`config.mk`:
```
export PLATFORM = ihp-sg13g2
export DESIGN_NAME = multicycle_sequencer
export DESIGN_NICKNAME = d
export VERILOG_FILES = /design/src/rtl/multicycle_sequencer.sv
export SDC_FILE = /design/constraint.sdc
export NUM_CORES = 1
export LEC_CHECK = 0
export ABC_AREA = 0
export BUFFER_PORTS_ARGS = -buffer_cell sg13g2_buf_2
export CAP_MARGIN = 20
export CORE_ASPECT_RATIO = 0.7
export CORE_MARGIN = 20
export CORE_UTILIZATION = 50
export DETAILED_ROUTE_END_ITERATION = 12
export GPL_TIMING_DRIVEN = 0
export MAX_ROUTING_LAYER = Metal4
export PLACE_DENSITY = 0.75
export SYNTH_ARGS = -nofsm -noshare
export SYNTH_HDL_FRONTEND = slang
export SYNTH_SLANG_ARGS = --single-unit
export TNS_END_PERCENT = 5
```
`constraint.sdc`:
```
create_clock -name clk_i -period 1.6 [get_ports clk_i]
set_input_delay 0.32 -clock clk_i [delete_from_list [all_inputs] [get_ports clk_i]]
set_output_delay 0.32 -clock clk_i [all_outputs]
set_load 0.02 [all_outputs]
```
`src/rtl/multicycle_sequencer.sv`:
```
// Multi-cycle sequencer: walks each instruction through FETCH/DECODE/EXEC/MEM/WB,
// handshakes with instruction/data memory and times the datapath enables.
module multicycle_sequencer #(
  parameter int TIMEOUT_CYC = 16,
  parameter int CNT_W       = 32
) (
  input  logic             clk_i,
  input  logic             rst_i,
  input  logic             run_i,
  output logic             imem_req_o,
  input  logic             imem_ack_i,
  output logic             ir_load_o,
  input  logic             reg_read_i,
  input  logic             reg_write_i,
  input  logic             mem_read_i,
  input  logic             mem_write_i,
  input  logic             branch_i,
  output logic             alu_en_o,
  output logic             dmem_req_o,
  output logic             dmem_we_o,
  input  logic             dmem_ack_i,
  output logic             rf_we_o,
  output logic             pc_load_o,
  output logic             pc_sel_o,
  output logic [2:0]       state_o,
  output logic             busy_o,
  output logic             fault_o,
  output logic [CNT_W-1:0] retired_o
);

  localparam int WT_W = (TIMEOUT_CYC > 2) ? $clog2(TIMEOUT_CYC) : 1;

  typedef enum logic [2:0] {
    S_IDLE   = 3'd0,
    S_FETCH  = 3'd1,
    S_DECODE = 3'd2,
    S_EXEC   = 3'd3,
    S_MEM    = 3'd4,
    S_WB     = 3'd5,
    S_FAULT  = 3'd7
  } state_t;

  // reg_read only matters for the legality check in DECODE, so it is not kept.
  typedef struct packed {
    logic rw;
    logic mr;
    logic mw;
    logic br;
  } flags_t;

  state_t           state_q, state_d;
  flags_t           flags_q, flags_d;
  logic [WT_W-1:0]  wait_q, wait_d;
  logic [CNT_W-1:0] retired_q, retired_d;
  logic             retire;
  logic             tmo;
  logic             mem_op;

  assign mem_op = flags_q.mr | flags_q.mw;
  // Asserted on the last un-acked cycle allowed; an ack on that same cycle still wins.
  assign tmo    = (wait_q == WT_W'(TIMEOUT_CYC - 1));

  // State, latched flags, wait counter and retire counter registers.
  always_ff @(posedge clk_i) begin
    if (rst_i) begin
      state_q   <= S_IDLE;
      flags_q   <= '0;
      wait_q    <= '0;
      retired_q <= '0;
    end else begin
      state_q   <= state_d;
      flags_q   <= flags_d;
      wait_q    <= wait_d;
      retired_q <= retired_d;
    end
  end

  // Next-state, flag latch, timeout counter and retire bookkeeping.
  always_comb begin
    state_d   = state_q;
    flags_d   = flags_q;
    retire    = 1'b0;
    case (state_q)
      S_IDLE:   if (run_i) state_d = S_FETCH;
      S_FETCH:  begin
        if (imem_ack_i) state_d = S_DECODE;
        else if (tmo)   state_d = S_FAULT;
      end
      S_DECODE: begin
        flags_d = '{rw: reg_write_i, mr: mem_read_i, mw: mem_write_i, br: branch_i};
        if (!(reg_read_i | reg_write_i | mem_read_i | mem_write_i | branch_i))
          state_d = S_FAULT;
        else
          state_d = S_EXEC;
      end
      S_EXEC:   begin
        if (mem_op)          state_d = S_MEM;
        else if (flags_q.rw) state_d = S_WB;
        else                 retire  = 1'b1;
      end
      S_MEM:    begin
        // A set mem_write makes it a store even when mem_read is also set.
        if (dmem_ack_i) begin
          if (flags_q.mw) retire  = 1'b1;
          else            state_d = S_WB;
        end else if (tmo) begin
          state_d = S_FAULT;
        end
      end
      S_WB:     retire = 1'b1;
      S_FAULT:  state_d = S_FAULT;
      default:  state_d = S_FAULT;
    endcase
    if (retire) state_d = run_i ? S_FETCH : S_IDLE;

    // Count only while staying in a request state; any entry restarts from zero.
    if ((state_q == S_FETCH || state_q == S_MEM) && state_d == state_q)
      wait_d = wait_q + WT_W'(1);
    else
      wait_d = '0;

    retired_d = retire ? retired_q + CNT_W'(1) : retired_q;
  end

  // Strobes decoded from the current state; FAULT leaves all of them low.
  always_comb begin
    imem_req_o = (state_q == S_FETCH);
    ir_load_o  = (state_q == S_FETCH) & imem_ack_i;
    alu_en_o   = (state_q == S_EXEC);
    dmem_req_o = (state_q == S_MEM);
    dmem_we_o  = (state_q == S_MEM) & flags_q.mw;
    rf_we_o    = (state_q == S_WB);
    pc_load_o  = retire;
    pc_sel_o   = retire & flags_q.br;
    state_o    = state_q;
    busy_o     = (state_q != S_IDLE);
    fault_o    = (state_q == S_FAULT);
    retired_o  = retired_q;
  end

endmodule

```
After elaboration in Yosys (flattened, before gate mapping) --
Index checks and enable logic that the tools add are counted.
Cells by class: mux-type cells 16, magnitude comparators 0, reductions and logical operators 5, equal/unequal tests 8, add/sub/neg operators 2, divide/modulo/power cells 0, shifts and indexed selects 0, multiply operators 0, bitwise gates (word level) 9
Operators by type and width (number):
- $add 32x1->32 const B | 1
- $mux 3 | 9
- $pmux 3 s6 | 1
- $eq 3x3->1 const B | 3
- $eq 3x2->1 const B | 2
- $mux 1 | 5
- $or 1x1->1 | 5
- $add 4x1->4 const B | 1
- $eq 4x4->1 const B | 1
- $and 1x1->1 | 3
- $eq 3x1->1 const B | 1
- $eq 3x3->1 | 1
- $logic_not 3->1 | 1
- $pmux 1 s3 | 1
- $reduce_bool 3->1 | 1
- $reduce_or 2->1 | 1
- $logic_and 1x1->1 | 1
- $logic_or 1x1->1 | 1
- $not 1->1 | 1
Storage, ports and cells: memory bits (read-only) 0, latch bits 0, bits in writable memories 0, flip-flop bits (word level) 43, word-level logic and storage cells 47, memories 0

Depth between registers and ports, before layout --
Gate-level depths: netlist (run 1).
word-level depth 11, gate-level depth with buffers 9

Worst setup path before layout (run 1) --
OpenSTA, ideal clock, no wires.
kind register to output, start point reg state_q[0], in the netlist state_o[0], end point out pc_sel_o, data arrival time 1.034 ns, setup slack 0.246 ns, cell stages (with the launch flop) 6, cells stage by stage dfrbpq_1 -> buf_8 -> nor2b_2 -> nand3_1 -> nand2_1 -> and2_1
On the way: cells in the longest elaborated chain, start to end 3, elaborated cells between the ends (all ways) 5, those cells by class eq/ne (3); mux (1); bitwise (1)
Ends and longest elaborated chain:
- from (decl) | RTL line 51 | state_t state_q, state_d;
- from (signal assigned) | RTL line 71 | state_q <= state_d;
- $eq 3x3->1 or $eq 3x2->1 (tied branches) | RTL line 83 | case (state_q)
- $pmux 1 s3 * | RTL line 83
- named net pc_load_o | RTL line 23 | output logic pc_load_o,
- $and 1x1->1 * | RTL line 134 | pc_sel_o = retire & flags_q.br;
- to (decl) | RTL line 24 | output logic pc_sel_o,
The timed path passes the listed nets; every way through them passes the cells marked *.

Worst setup path after layout (run 1) --
start point reg state_q[0], in the netlist state_o[0], end point reg retired_q[25], in the netlist retired_o[25]
On the way: cells in the longest elaborated chain, start to end 2, elaborated cells between the ends (all ways) 4, those cells by class eq/ne (3); mux (1)
Ends and longest elaborated chain:
- $eq 3x3->1 or $eq 3x2->1 (tied branches) | RTL line 83
- $pmux 1 s3 * | RTL line 83
- to (signal assigned) | RTL line 74 | retired_q <= retired_d;
- to (decl) | RTL line 54 | logic [CNT_W-1:0] retired_q, retired_d;
Every way passes the cells marked *; elsewhere a longest branch is shown, timed or not. A chain may end at the register's enable or synchronous reset.

==> results of run 1 <==
==> final timing paths <==
path,end,slack [ns],depth (start not counted)
min,flags_q[3]$_SDFFE_PP0P_,0.29,3
max reg2reg,retired_o[25]$_SDFFE_PP0P_,0.10,9
min reg2reg,flags_q[0]$_SDFFE_PP0P_,0.32,2
max,retired_o[25]$_SDFFE_PP0P_,0.10,9
==> power by group through the flow <==
stage | registers [mW] | logic, mW | clock network, mW
floorplan | 1.49 | 0.0684 | 0
global placement | 1.49 | 0.106 | 0
detailed placement | 1.49 | 0.112 | 0
CTS | 1.47 | 0.116 | 0.478
global route | 1.47 | 0.138 | 0.515
finish | 1.47 | 0.123 | 0.460
==> Yosys cell counts <==
| cell type | n |
|---|---|
| xnor2_1 | 4 |
| o21ai_1 | 32 |
| buf_1 | 6 |
| xor2_1 | 4 |
| or3_1 | 22 |
| nand4_1 | 9 |
| nor2_1 | 21 |
| a221oi_1 | 1 |
| tiehi | 1 |
| nand3_1 | 16 |
| a21o_1 | 4 |
| nand2_1 | 14 |
| nor4_2 | 1 |
| a21oi_1 | 36 |
| buf_4 | 3 |
| nor2b_1 | 4 |
| and3_1 | 2 |
| and2_1 | 11 |
| buf_2 | 2 |
| nand2b_1 | 2 |
| nor4_1 | 7 |
| and4_2 | 1 |
| dfrbpq_1 | 43 |
| inv_1 | 10 |
| nor2b_2 | 1 |
| buf_8 | 3 |
| nor3_1 | 6 |
| and4_1 | 6 |
| nand3b_1 | 5 |
==> metal layers <==
layer	part of all wire, %	GRT usage (%)	vias up
Metal5	0	-	-
Metal4	2.1	0	0
Metal3	47	11.6	44
Metal2	51	16.0	1051
Metal1	-	-	1246
==> registers in the layout, indices dropped and copies added (netlist names) <==
signal and flops:
flags_q 4, retired_o 32, state_o 3, wait_q 4
==> stage by stage <==
step	hold WS [ns]	setup slack (ns)
5_1_grt	0.270	-0.00283
2_1_floorplan	0.282	0.246
6_report	0.286	0.103
3_3_place_gp	0.303	0.119
4_1_cts	0.272	0.0176
3_5_place_dp	0.322	-0.257
==> critical path, delay by kind of cell (launching register included) <==
kind	cells	cell delay, ns
compound gates	2	0.22
simple gates	3	0.53
buf+inv	4	0.41
flops	1	0.20
==> kinds of logic (layout without fill, tap and decap cells) <==
family / count (synthesis) / count (layout) / synth area share (%)
AND/OR/NAND/NOR: 128 / 128 / 29.1
XOR/XNOR: 8 / 8 / 2.62
buffers and inverters: 24 / 114 / 5.20
AO/OA/AOI/OAI: 73 / 73 / 15.4
other: 1 / 43 / 0.164
flip-flops: 43 / 43 / 47.5
==> cell type report <==
| cell class | instances | area share [%] |
|---|---|---|
| sequential | 43 | 37.6 |
| clock buffer | 9 | 2.33 |
| multi-input combinational | 209 | 37.6 |
| clock inverter | 5 | 0.484 |
| inverter | 10 | 0.969 |
| buffer | 13 | 3.00 |
| tie | 43 | 5.56 |
| timing repair buffer | 77 | 12.5 |
==> repair_timing <==
action | in CTS | in global routing
setup buffers | 6 | 5
endpoints found under the setup margin | 23 | 24
gates resized for setup | 5 | 11
pin swaps | 1 | 5
==> results.tsv, run 1 <==
stage	metric	value	unit
setup_path	critical_path.cell_chain	buf_8, buf_8, nor2b_2, and4_2, o21ai_1, buf_4, buf_1, or3_1, a21oi_1	
setup_path	startpoint	state_o[0]$_SDFF_PP0_	
cells_and_area	layout.area.seq	2110	um2
setup_path	r2r_start	state_o[0]$_SDFF_PP0_	
route	drc_errors	0	
grt	antenna_found_initial	0	
logic_synthesis	synth.cell_area	4430	um2
route	wirelength	9.05	mm
timing	fmax	668	MHz
clock_network	clk_pin_slew	0.04	ns
timing	drv_fanout	0	
timing	period_minus_slack	1.50	ns
logic_synthesis	yosysUniqueCellTypes	29	
route	via_per_inst	5.72	
setup_path	crit_arrival	1.59	ns
run_status	status	finished, final reports clean	
logic_synthesis	synth_area_leader_cell	dfrbpq_1	
pwr	p_clk_share	22.4	%
pwr	intPower	1.73	mW
route	via_count	2341	
timing	drv_slew	0	
route	route.metal3.wl	4.27	mm
cells_and_area	syn_to_final_growth	26.8	%
clock_network	htreeDepth	3	
pwr	finalPower	2.05	mW
job	drv_cap	0	
clock_network	cts_buffers	9	
timing	tightestPinTransition	0.397	ns
worst_hold_path	hold_class	in -> reg	
grt	grt_pass1_vias	2358	
setup_path	slowest_delay	0.24	ns
pwr	comb_power_share	6.0	%
cells_and_area	stdcell_count	409	
clock_network	clock_sinks	43	
timing	period_share	93.6	%
floorplanning	dieArea	18100	um2
placement	numPortBuffers	54	
timing	hold_viol_final	0	
logic_synthesis	synth.top_cell.area_share	47.5	%
logic_synthesis	synth_seq_cells	43	
pwr	p_leak	206	nW
timing	fin_setup_tns	0	ns
logic_synthesis	synth_area_leaders	dfrbpq_1, a21oi_1, o21ai_1	
route	route.metal4.wl	191	um
cells_and_area	final_common_cell	buf_2	
clock_network	clock_latency	0.23	ns
worst_hold_path	hold_start	reg_write_i	
placement	hpwlAfterDp	7.04	mm
cells_and_area	final_cell_mix	buf_2, tiehi, dfrbpq_1, a21oi_1, o21ai_1	
route	first_iter_violations	82	
cells_and_area	drive_above_1_share	20.8	%
logic_synthesis	ys_seq_area_share	47.5	%
clock_network	root_buffer	buf_4	
pwr	swShare	15.9	%
floorplanning	fp.dieH	119	um
floorplanning	die_w	153	um
grt	grt_max_degree	9	
route	routedWlPerCell	22.1	um
setup_path	path_class	reg -> reg	
grt	grt_pass1_wl	14.0	mm
clock_network	cts_hold_buffers	0	
setup_path	worst_setup_path_end_kind	flip-flop	
placement	finalWeightedCongestion	0.622	
floorplanning	rows	20	
pwr	power_density	366	nW/um2
timing	fin_skew	0.00845	ns
pwr	ir_drop	5390	uV
floorplanning	io_pins	55	
setup_path	crit_top_cell	buf_8	
setup_path	crit_path_max_fanout	8	
logic_synthesis	avgSynthCellArea	16.0	um2
logic_synthesis	ys.warnings.count	1	
placement	dp.cells	385	
clock_network	cts.path.max_buffers	2	
clock_network	cts_tree	built	
grt	grt_usage	9.43	%
cells_and_area	final_util	66.2	%
route	wl_metal2	4.59	mm
cells_and_area	final.fill_count	443	
timing	max-slew-margin-rel	84.2	%
setup_path	slowest_stage	and4_2	
setup_path	cp.required	1.69	ns
route	drt_pass1_iterations	4	
placement	dpl_cell_area	5310	um2
pwr	power.switching	0.327	mW
floorplanning	num_tap_cells	0	
cells_and_area	final_cell_area	5620	um2
cells_and_area	multi_input_area	2110	um2
logic_synthesis	syn_inst	277	
floorplanning	initial_core_util	52.2	%
cells_and_area	num_antenna_cells	0	
setup_path	worst_setup_path_start_kind	flip-flop	
timing	setup_violations	0	
grt	grt-ovfl-total	0	
cells_and_area	nets	416	
floorplanning	core-area	8490	um2
pwr	seqPwrFrac	71.6	%
route	drtAntennaViolNets	0	
No activity file was read; power rests on OpenSTA's default activity.
==> inputs of run 2 (changes only) <==
--- a/config.mk
+++ b/config.mk
@@ -14,7 +14,7 @@
 export DETAILED_ROUTE_END_ITERATION = 12
 export GPL_TIMING_DRIVEN = 0
 export MAX_ROUTING_LAYER = Metal4
-export PLACE_DENSITY = 0.75
+export PLACE_DENSITY = 0.77
 export SYNTH_ARGS = -nofsm -noshare
 export SYNTH_HDL_FRONTEND = slang
 export SYNTH_SLANG_ARGS = --single-unit
==> constraint.sdc (replaced) <==
create_clock -name clk_i -period 1.7 [get_ports clk_i]
set_input_delay 0.34 -clock clk_i [delete_from_list [all_inputs] [get_ports clk_i]]
set_output_delay 0.34 -clock clk_i [all_outputs]
set_load 0.02 [all_outputs]
==> results.tsv, run 2 (synthesis gave the netlist of run 1 again) <==
stage	metric	value	unit	change
floorplanning	num_tap_cells	0		unchanged
setup_path	worst_setup_path_end_kind	output port		
setup_path	slowest_stage	dfrbpq_1		
placement	hpwlAfterDp	7.21	mm	+2.4%
cells_and_area	stdcell_count	403		-1.5%
job	drv_cap	0		unchanged
clock_network	cts_buffers	9		unchanged
timing	period_minus_slack	1.57	ns	
cells_and_area	final_cell_mix	buf_2, dfrbpq_1, tiehi, a21oi_1, o21ai_1		
timing	period_share	92.3	%	
timing	fmax	637	MHz	
cells_and_area	final_cell_area	5520	um2	-1.8%
route	routedWlPerCell	22.8	um	+3.0%
pwr	ir_drop	4260	uV	-21%
grt	busiest_layer	Metal2		
setup_path	crit_top_cell	buf_2		
route	wirelength	9.19	mm	+1.5%
worst_hold_path	min_path_cells	3		unchanged
pwr	seqPwrFrac	71.5	%	about the same
pwr	swShare	16.2	%	+0.30 points
route	drtAntennaViolNets	0		unchanged
grt	grt-ovfl-total	0		unchanged
cells_and_area	largest_reg_flops	32		unchanged
placement	dp.cells	385		unchanged
route	via_per_inst	5.81		+1.5%
pwr	comb_power_share	5.7	%	-0.3 points
cells_and_area	num_antenna_cells	0		unchanged
pwr	p_leak	209	nW	+1.3%
placement	dpl_cell_area	5310	um2	unchanged
clock_network	htreeDepth	3		unchanged
setup_path	crit_arrival	1.23	ns	-0.36 ns
pwr	intPower	1.62	mW	-6.2%
cells_and_area	drive_above_1_share	19.9	%	-0.93 points
clock_network	clock_sinks	43		unchanged
grt	grt_util_metal2	17.8	%	+1.9 points
clock_network	cts_tree	built		
floorplanning	die_w	153	um	unchanged
timing	drv_slew	0		unchanged
timing	fin_skew	0.00563	ns	-0.00282 ns
setup_path	r2r_cells	10		+1
cells_and_area	layout.area.seq	2110	um2	-0.17%
clock_network	root_buffer	buf_4		
setup_path	path_buf_inv	3		-1
cells_and_area	final_util	65.0	%	-1.2 points
pwr	power_density	351	nW/um2	-4.1%
pwr	p_clk_share	22.8	%	+0.4 points
setup_path	slowest_delay	0.20	ns	-0.04 ns
cells_and_area	nets	410		-1.4%
cells_and_area	syn_to_final_growth	24.5	%	
clock_network	clk_pin_slew	0.04	ns	about the same
timing	hold_viol_final	0		unchanged
grt	grt_use_metal3	11.3	%	-0.31 points
floorplanning	rows	20		unchanged
grt	grt_pass1_vias	2384		+1.1%
grt	grt_pass1_wl	14.7	mm	+4.7%
setup_path	crit_cells	7		-2
grt	use_metal4	0.155	%	+0.15 points
placement	finalWeightedCongestion	0.614		-1.3%
floorplanning	core-area	8490	um2	unchanged
floorplanning	fp.dieH	119	um	unchanged
timing	drv_fanout	0		unchanged
cells_and_area	multi_input_area	2100	um2	-0.69%
setup_path	worst_setup_path_start_kind	flip-flop		
grt	antenna_found_initial	0		unchanged
clock_network	clock_latency	0.24	ns	about the same
route	drt_pass1_iterations	4		unchanged
run_status	status	finished, final reports clean		
timing	setup_violations	0		unchanged
floorplanning	dieArea	18100	um2	unchanged
route	drc_errors	0		unchanged
timing	max-slew-margin-rel	85.7	%	+1.6 points
route	via_count	2341		unchanged
timing	rsz0062_at_grt	no		
pwr	power.switching	0.314	mW	-4.1%
setup_path	path_class	reg -> out		
cells_and_area	final.fill_count	452		+2.0%
setup_path	crit_path_max_fanout	8		unchanged
setup_path	critical_path.cell_chain	buf_8, buf_2, a21oi_2, or3_1, nand2_2, and2_1, buf_2		
placement	numPortBuffers	54		unchanged
route	first_iter_violations	113		+38%
worst_hold_path	hold_class	in -> reg		
grt	grt_usage	9.91	%	+0.48 points
floorplanning	io_pins	55		unchanged
grt	grt_max_degree	9		unchanged
setup_path	path_delay_family	simple AND/OR/NAND/NOR gates		
cells_and_area	final_common_cell	buf_2		
setup_path	cp.required	1.36	ns	-0.33 ns
timing	tightestPinTransition	0.358	ns	-0.0389 ns
floorplanning	initial_core_util	52.2	%	unchanged
clock_network	cts.path.max_buffers	2		unchanged
run 2: cell count changes in the layout (fill, tap and decap cells not counted), sizes merged:
cell  before  now
buf       99   93
run 2: layout make-up:
cell class | count | area share (%)
repair buffers | 71 | 11.2
clock inverters | 5 | 0.493
clock buffers | 9 | 2.37
flip-flops and latches | 43 | 38.2
multi-input cells | 209 | 38.0
tie cells | 43 | 5.66
plain buffers | 13 | 3.06
inverters | 10 | 0.987
run 2: timing repair:
| item | 4_1_cts | 5_1_grt |
|---|---|---|
| pin swaps | 1 | 1 |
| gates cloned | 0 | 0 |
| setup buffers | 3 | 2 |
| hold buffers | 0 | 0 |
| setup endpoints to repair | 22 | 22 |
| resized for setup | 4 | 2 |
run 2: worst min-delay path, delay by kind of cell:
family / cells / cell delay, ns
simple gates: 1 / 0.03
compound gates: 1 / 0.05
buf+inv: 1 / 0.06
run 2: worst paths after layout:
| path | start | to | slack (ns) |
|---|---|---|---|
| worst max-delay path | state_o[0]$_SDFF_PP0_ | pc_sel_o | 0.13 |
| worst min-delay path | branch_i | flags_q[0]$_SDFFE_PP0P_ | 0.29 |
| worst max register to register | state_o[1]$_SDFF_PP0_ | retired_o[19]$_SDFFE_PP0P_ | 0.13 |
| worst min register to register | flags_q[0]$_SDFFE_PP0P_ | flags_q[0]$_SDFFE_PP0P_ | 0.31 |
run 2: power by group through the flow:
| stage | Sequential, mW | Combinational (mW) | Clock (mW) |
|---|---|---|---|
| detailed placement | 1.40 | 0.105 | 0 |
| finish | 1.38 | 0.111 | 0.441 |
| global route | 1.38 | 0.125 | 0.491 |
| global placement | 1.40 | 0.0999 | 0 |
| floorplan | 1.40 | 0.0644 | 0 |
| CTS | 1.38 | 0.107 | 0.453 |
run 2: per-stage QoR:
stage	setup TNS, ns	hold WS [ns]	worst slack (ns)	total power [mW]
after floorplan	0	0.282	0.326	1.47
after global placement	0	0.303	0.186	1.50
after detailed placement	-1.63	0.299	-0.186	1.51
after CTS	0	0.281	0.00662	1.94
after global routing	0	0.273	0.00157	2.00
final	0	0.286	0.130	1.93
run 2: metal layers:
layer	part of all wire, %	vias to the layer above	routed length [um]
Metal1	-	1245	-
Metal2	52	1042	4780
Metal3	45	54	4170
Metal4	2.6	0	236
Metal5	0	-	0
==> inputs of run 3 (changes only) <==
--- a/config.mk
+++ b/config.mk
@@ -15,6 +15,7 @@
 export GPL_TIMING_DRIVEN = 0
 export MAX_ROUTING_LAYER = Metal4
 export PLACE_DENSITY = 0.77
+export RECOVER_POWER = 25
 export SYNTH_ARGS = -nofsm -noshare
 export SYNTH_HDL_FRONTEND = slang
 export SYNTH_SLANG_ARGS = --single-unit
==> results.tsv, run 3 (synthesis gave the netlist of run 1 again) <==
stage	metric	value	unit	change
setup_path	worst_setup_path_end_kind	output port		
timing	tightestPinTransition	0.353	ns	-0.00583 ns
worst_hold_path	hold_class	in -> reg		
route	drt_pass1_iterations	4		unchanged
pwr	swShare	16.1	%	-0.13 points
setup_path	worst_setup_path_start_kind	flip-flop		
timing	rsz0062_at_grt	no		
floorplanning	initial_core_util	52.2	%	unchanged
timing	period_share	91.9	%	-0.39 points
timing	setup_violations	0		unchanged
route	via_count	2322		-0.81%
job	drv_cap	0		unchanged
floorplanning	dieArea	18100	um2	unchanged
floorplanning	fp.dieH	119	um	unchanged
pwr	power.switching	0.310	mW	-1.0%
grt	grt-ovfl-total	0		unchanged
floorplanning	rows	20		unchanged
pwr	power_density	352	nW/um2	+0.50%
grt	antenna_found_initial	0		unchanged
cells_and_area	drive_above_1_share	14.6	%	-5.2 points
pwr	intPower	1.62	mW	about the same
clock_network	htreeDepth	3		unchanged
floorplanning	num_tap_cells	0		unchanged
clock_network	clock_sinks	43		unchanged
clock_network	cts.path.max_buffers	2		unchanged
pwr	seqPwrFrac	71.7	%	+0.2 points
clock_network	root_buffer	buf_4		
setup_path	slowest_stage	dfrbpq_1		
placement	numPortBuffers	54		unchanged
timing	drv_fanout	0		unchanged
timing	drv_slew	0		unchanged
worst_hold_path	min_path_cells	3		unchanged
route	routedWlPerCell	22.6	um	-1.1%
grt	grt_usage	9.91	%	unchanged
placement	hpwlAfterDp	7.21	mm	unchanged
route	drc_errors	0		unchanged
clock_network	cts_hold_buffers	0		unchanged
pwr	p_leak	208	nW	-0.51%
timing	hold_viol_final	0		unchanged
timing	fin_skew	0.00469	ns	-0.000936 ns
cells_and_area	num_antenna_cells	0		unchanged
floorplanning	die_w	153	um	unchanged
floorplanning	io_pins	55		unchanged
pwr	comb_power_share	5.7	%	about the same
placement	finalWeightedCongestion	0.614		unchanged
cells_and_area	final_util	64.5	%	-0.45 points
pwr	finalPower	1.93	mW	-0.20%
cells_and_area	final_cell_mix	dfrbpq_1, tiehi, buf_2, buf_1, a21oi_1		
cells_and_area	largest_reg_flops	32		unchanged
route	first_iter_violations	127		+12%
setup_path	crit_arrival	1.22	ns	about the same
clock_network	clock_latency	0.23	ns	about the same
setup_path	rrSetupSlack	0.14	ns	about the same
run_status	status	finished, final reports clean		
grt	grt_pass1_vias	2384		unchanged
floorplanning	core-area	8490	um2	unchanged
setup_path	r2r_cells	10		unchanged
timing	max-slew-margin-rel	85.9	%	+0.23 points
pwr	ir_drop	4260	uV	about the same
clock_network	cts_tree	built		
grt	grt_pass1_wl	14.7	mm	unchanged
clock_network	clk_pin_slew	0.04	ns	about the same
setup_path	path_class	reg -> out		
route	wirelength	9.09	mm	-1.1%
cells_and_area	syn_to_final_growth	23.6	%	
setup_path	crit_top_cell	buf_2		
setup_path	cp.required	1.36	ns	about the same
timing	finalHoldWorstSlack	0.290	ns	+0.00399 ns
route	via_per_inst	5.76		-0.81%
route	drtAntennaViolNets	0		unchanged
setup_path	slowest_delay	0.20	ns	about the same
setup_path	critical_path.cell_chain	buf_8, buf_2, a21oi_2, or3_1, nand2_2, and2_1, buf_2		
cells_and_area	nets	410		unchanged
timing	fmax	640	MHz	+0.42%
timing	period_minus_slack	1.56	ns	-0.00659 ns
setup_path	crit_path_max_fanout	8		unchanged
clock_network	cts_buffers	9		unchanged
pwr	p_clk_share	22.7	%	about the same
grt	grt_max_degree	9		unchanged
-- run 3: changes by cell type in the layout (fill, tap and decap cells not counted) --
cell / previous run / this run
buf_1: 18 / 39
buf_2: 60 / 39
-- run 3: area by class of cell --
type / count / area, um2
Buffer: 13 / 169
Clock buffer: 9 / 131
Clock inverter: 5 / 27.2
Fill cell: 462 / 3010
Inverter: 10 / 54.4
Multi-Input combinational cell: 209 / 2100
Sequential cell: 43 / 2110
Tie cell: 43 / 312
Timing Repair Buffer: 71 / 582
-- run 3: layer usage --
metal   wire [um]  track usage [%]  vias to the layer above
Metal2       4630             17.8                     1022
Metal3       4190             11.3                       57
Metal5          0                -                        -
Metal1          -                -                     1243
Metal4        273            0.155                        0
-- run 3: what timing repair did --
item / CTS / global route
pin swaps: 1 / 1
endpoints found under the hold margin: 0 / 0
setup buffers: 3 / 2
endpoints found under the setup margin: 22 / 22
resized for setup: 4 / 2
cloned: 0 / 0
-- run 3: power by group through the flow --
stage	clock network, mW	registers [mW]	logic [mW]
2_1_floorplan	0	1.40	0.0644
3_3_place_gp	0	1.40	0.0999
3_5_place_dp	0	1.40	0.105
4_1_cts	0.453	1.38	0.107
5_1_grt	0.491	1.38	0.124
6_report	0.437	1.38	0.110
-- run 3: worst max-delay path, delay by kind of cell, from the launching register on --
family | cells | cell delay, ns
flops | 1 | 0.20
compound gates | 1 | 0.11
buf+inv | 3 | 0.29
simple gates | 3 | 0.40
-- run 3: through the flow --
| step | cell area (um2) | setup WS, ns | TNS (ns) | instances |
|---|---|---|---|---|
| after floorplan | 4740 | 0.326 | 0 | 319 |
| after global placement | 5230 | 0.186 | 0 | 373 |
| after detailed placement | 5310 | -0.186 | -1.63 | 385 |
| after CTS | 5500 | 0.00662 | 0 | 402 |
| after global routing | 5480 | 0.0118 | 0 | 403 |
| final | 5480 | 0.137 | 0 | 403 |
-- run 3: worst paths after layout --
check | to | from
max reg2reg | retired_o[19]$_SDFFE_PP0P_ | state_o[1]$_SDFF_PP0_
min reg2reg | flags_q[0]$_SDFFE_PP0P_ | flags_q[0]$_SDFFE_PP0P_
min | flags_q[0]$_SDFFE_PP0P_ | branch_i
max | pc_sel_o | state_o[0]$_SDFF_PP0_
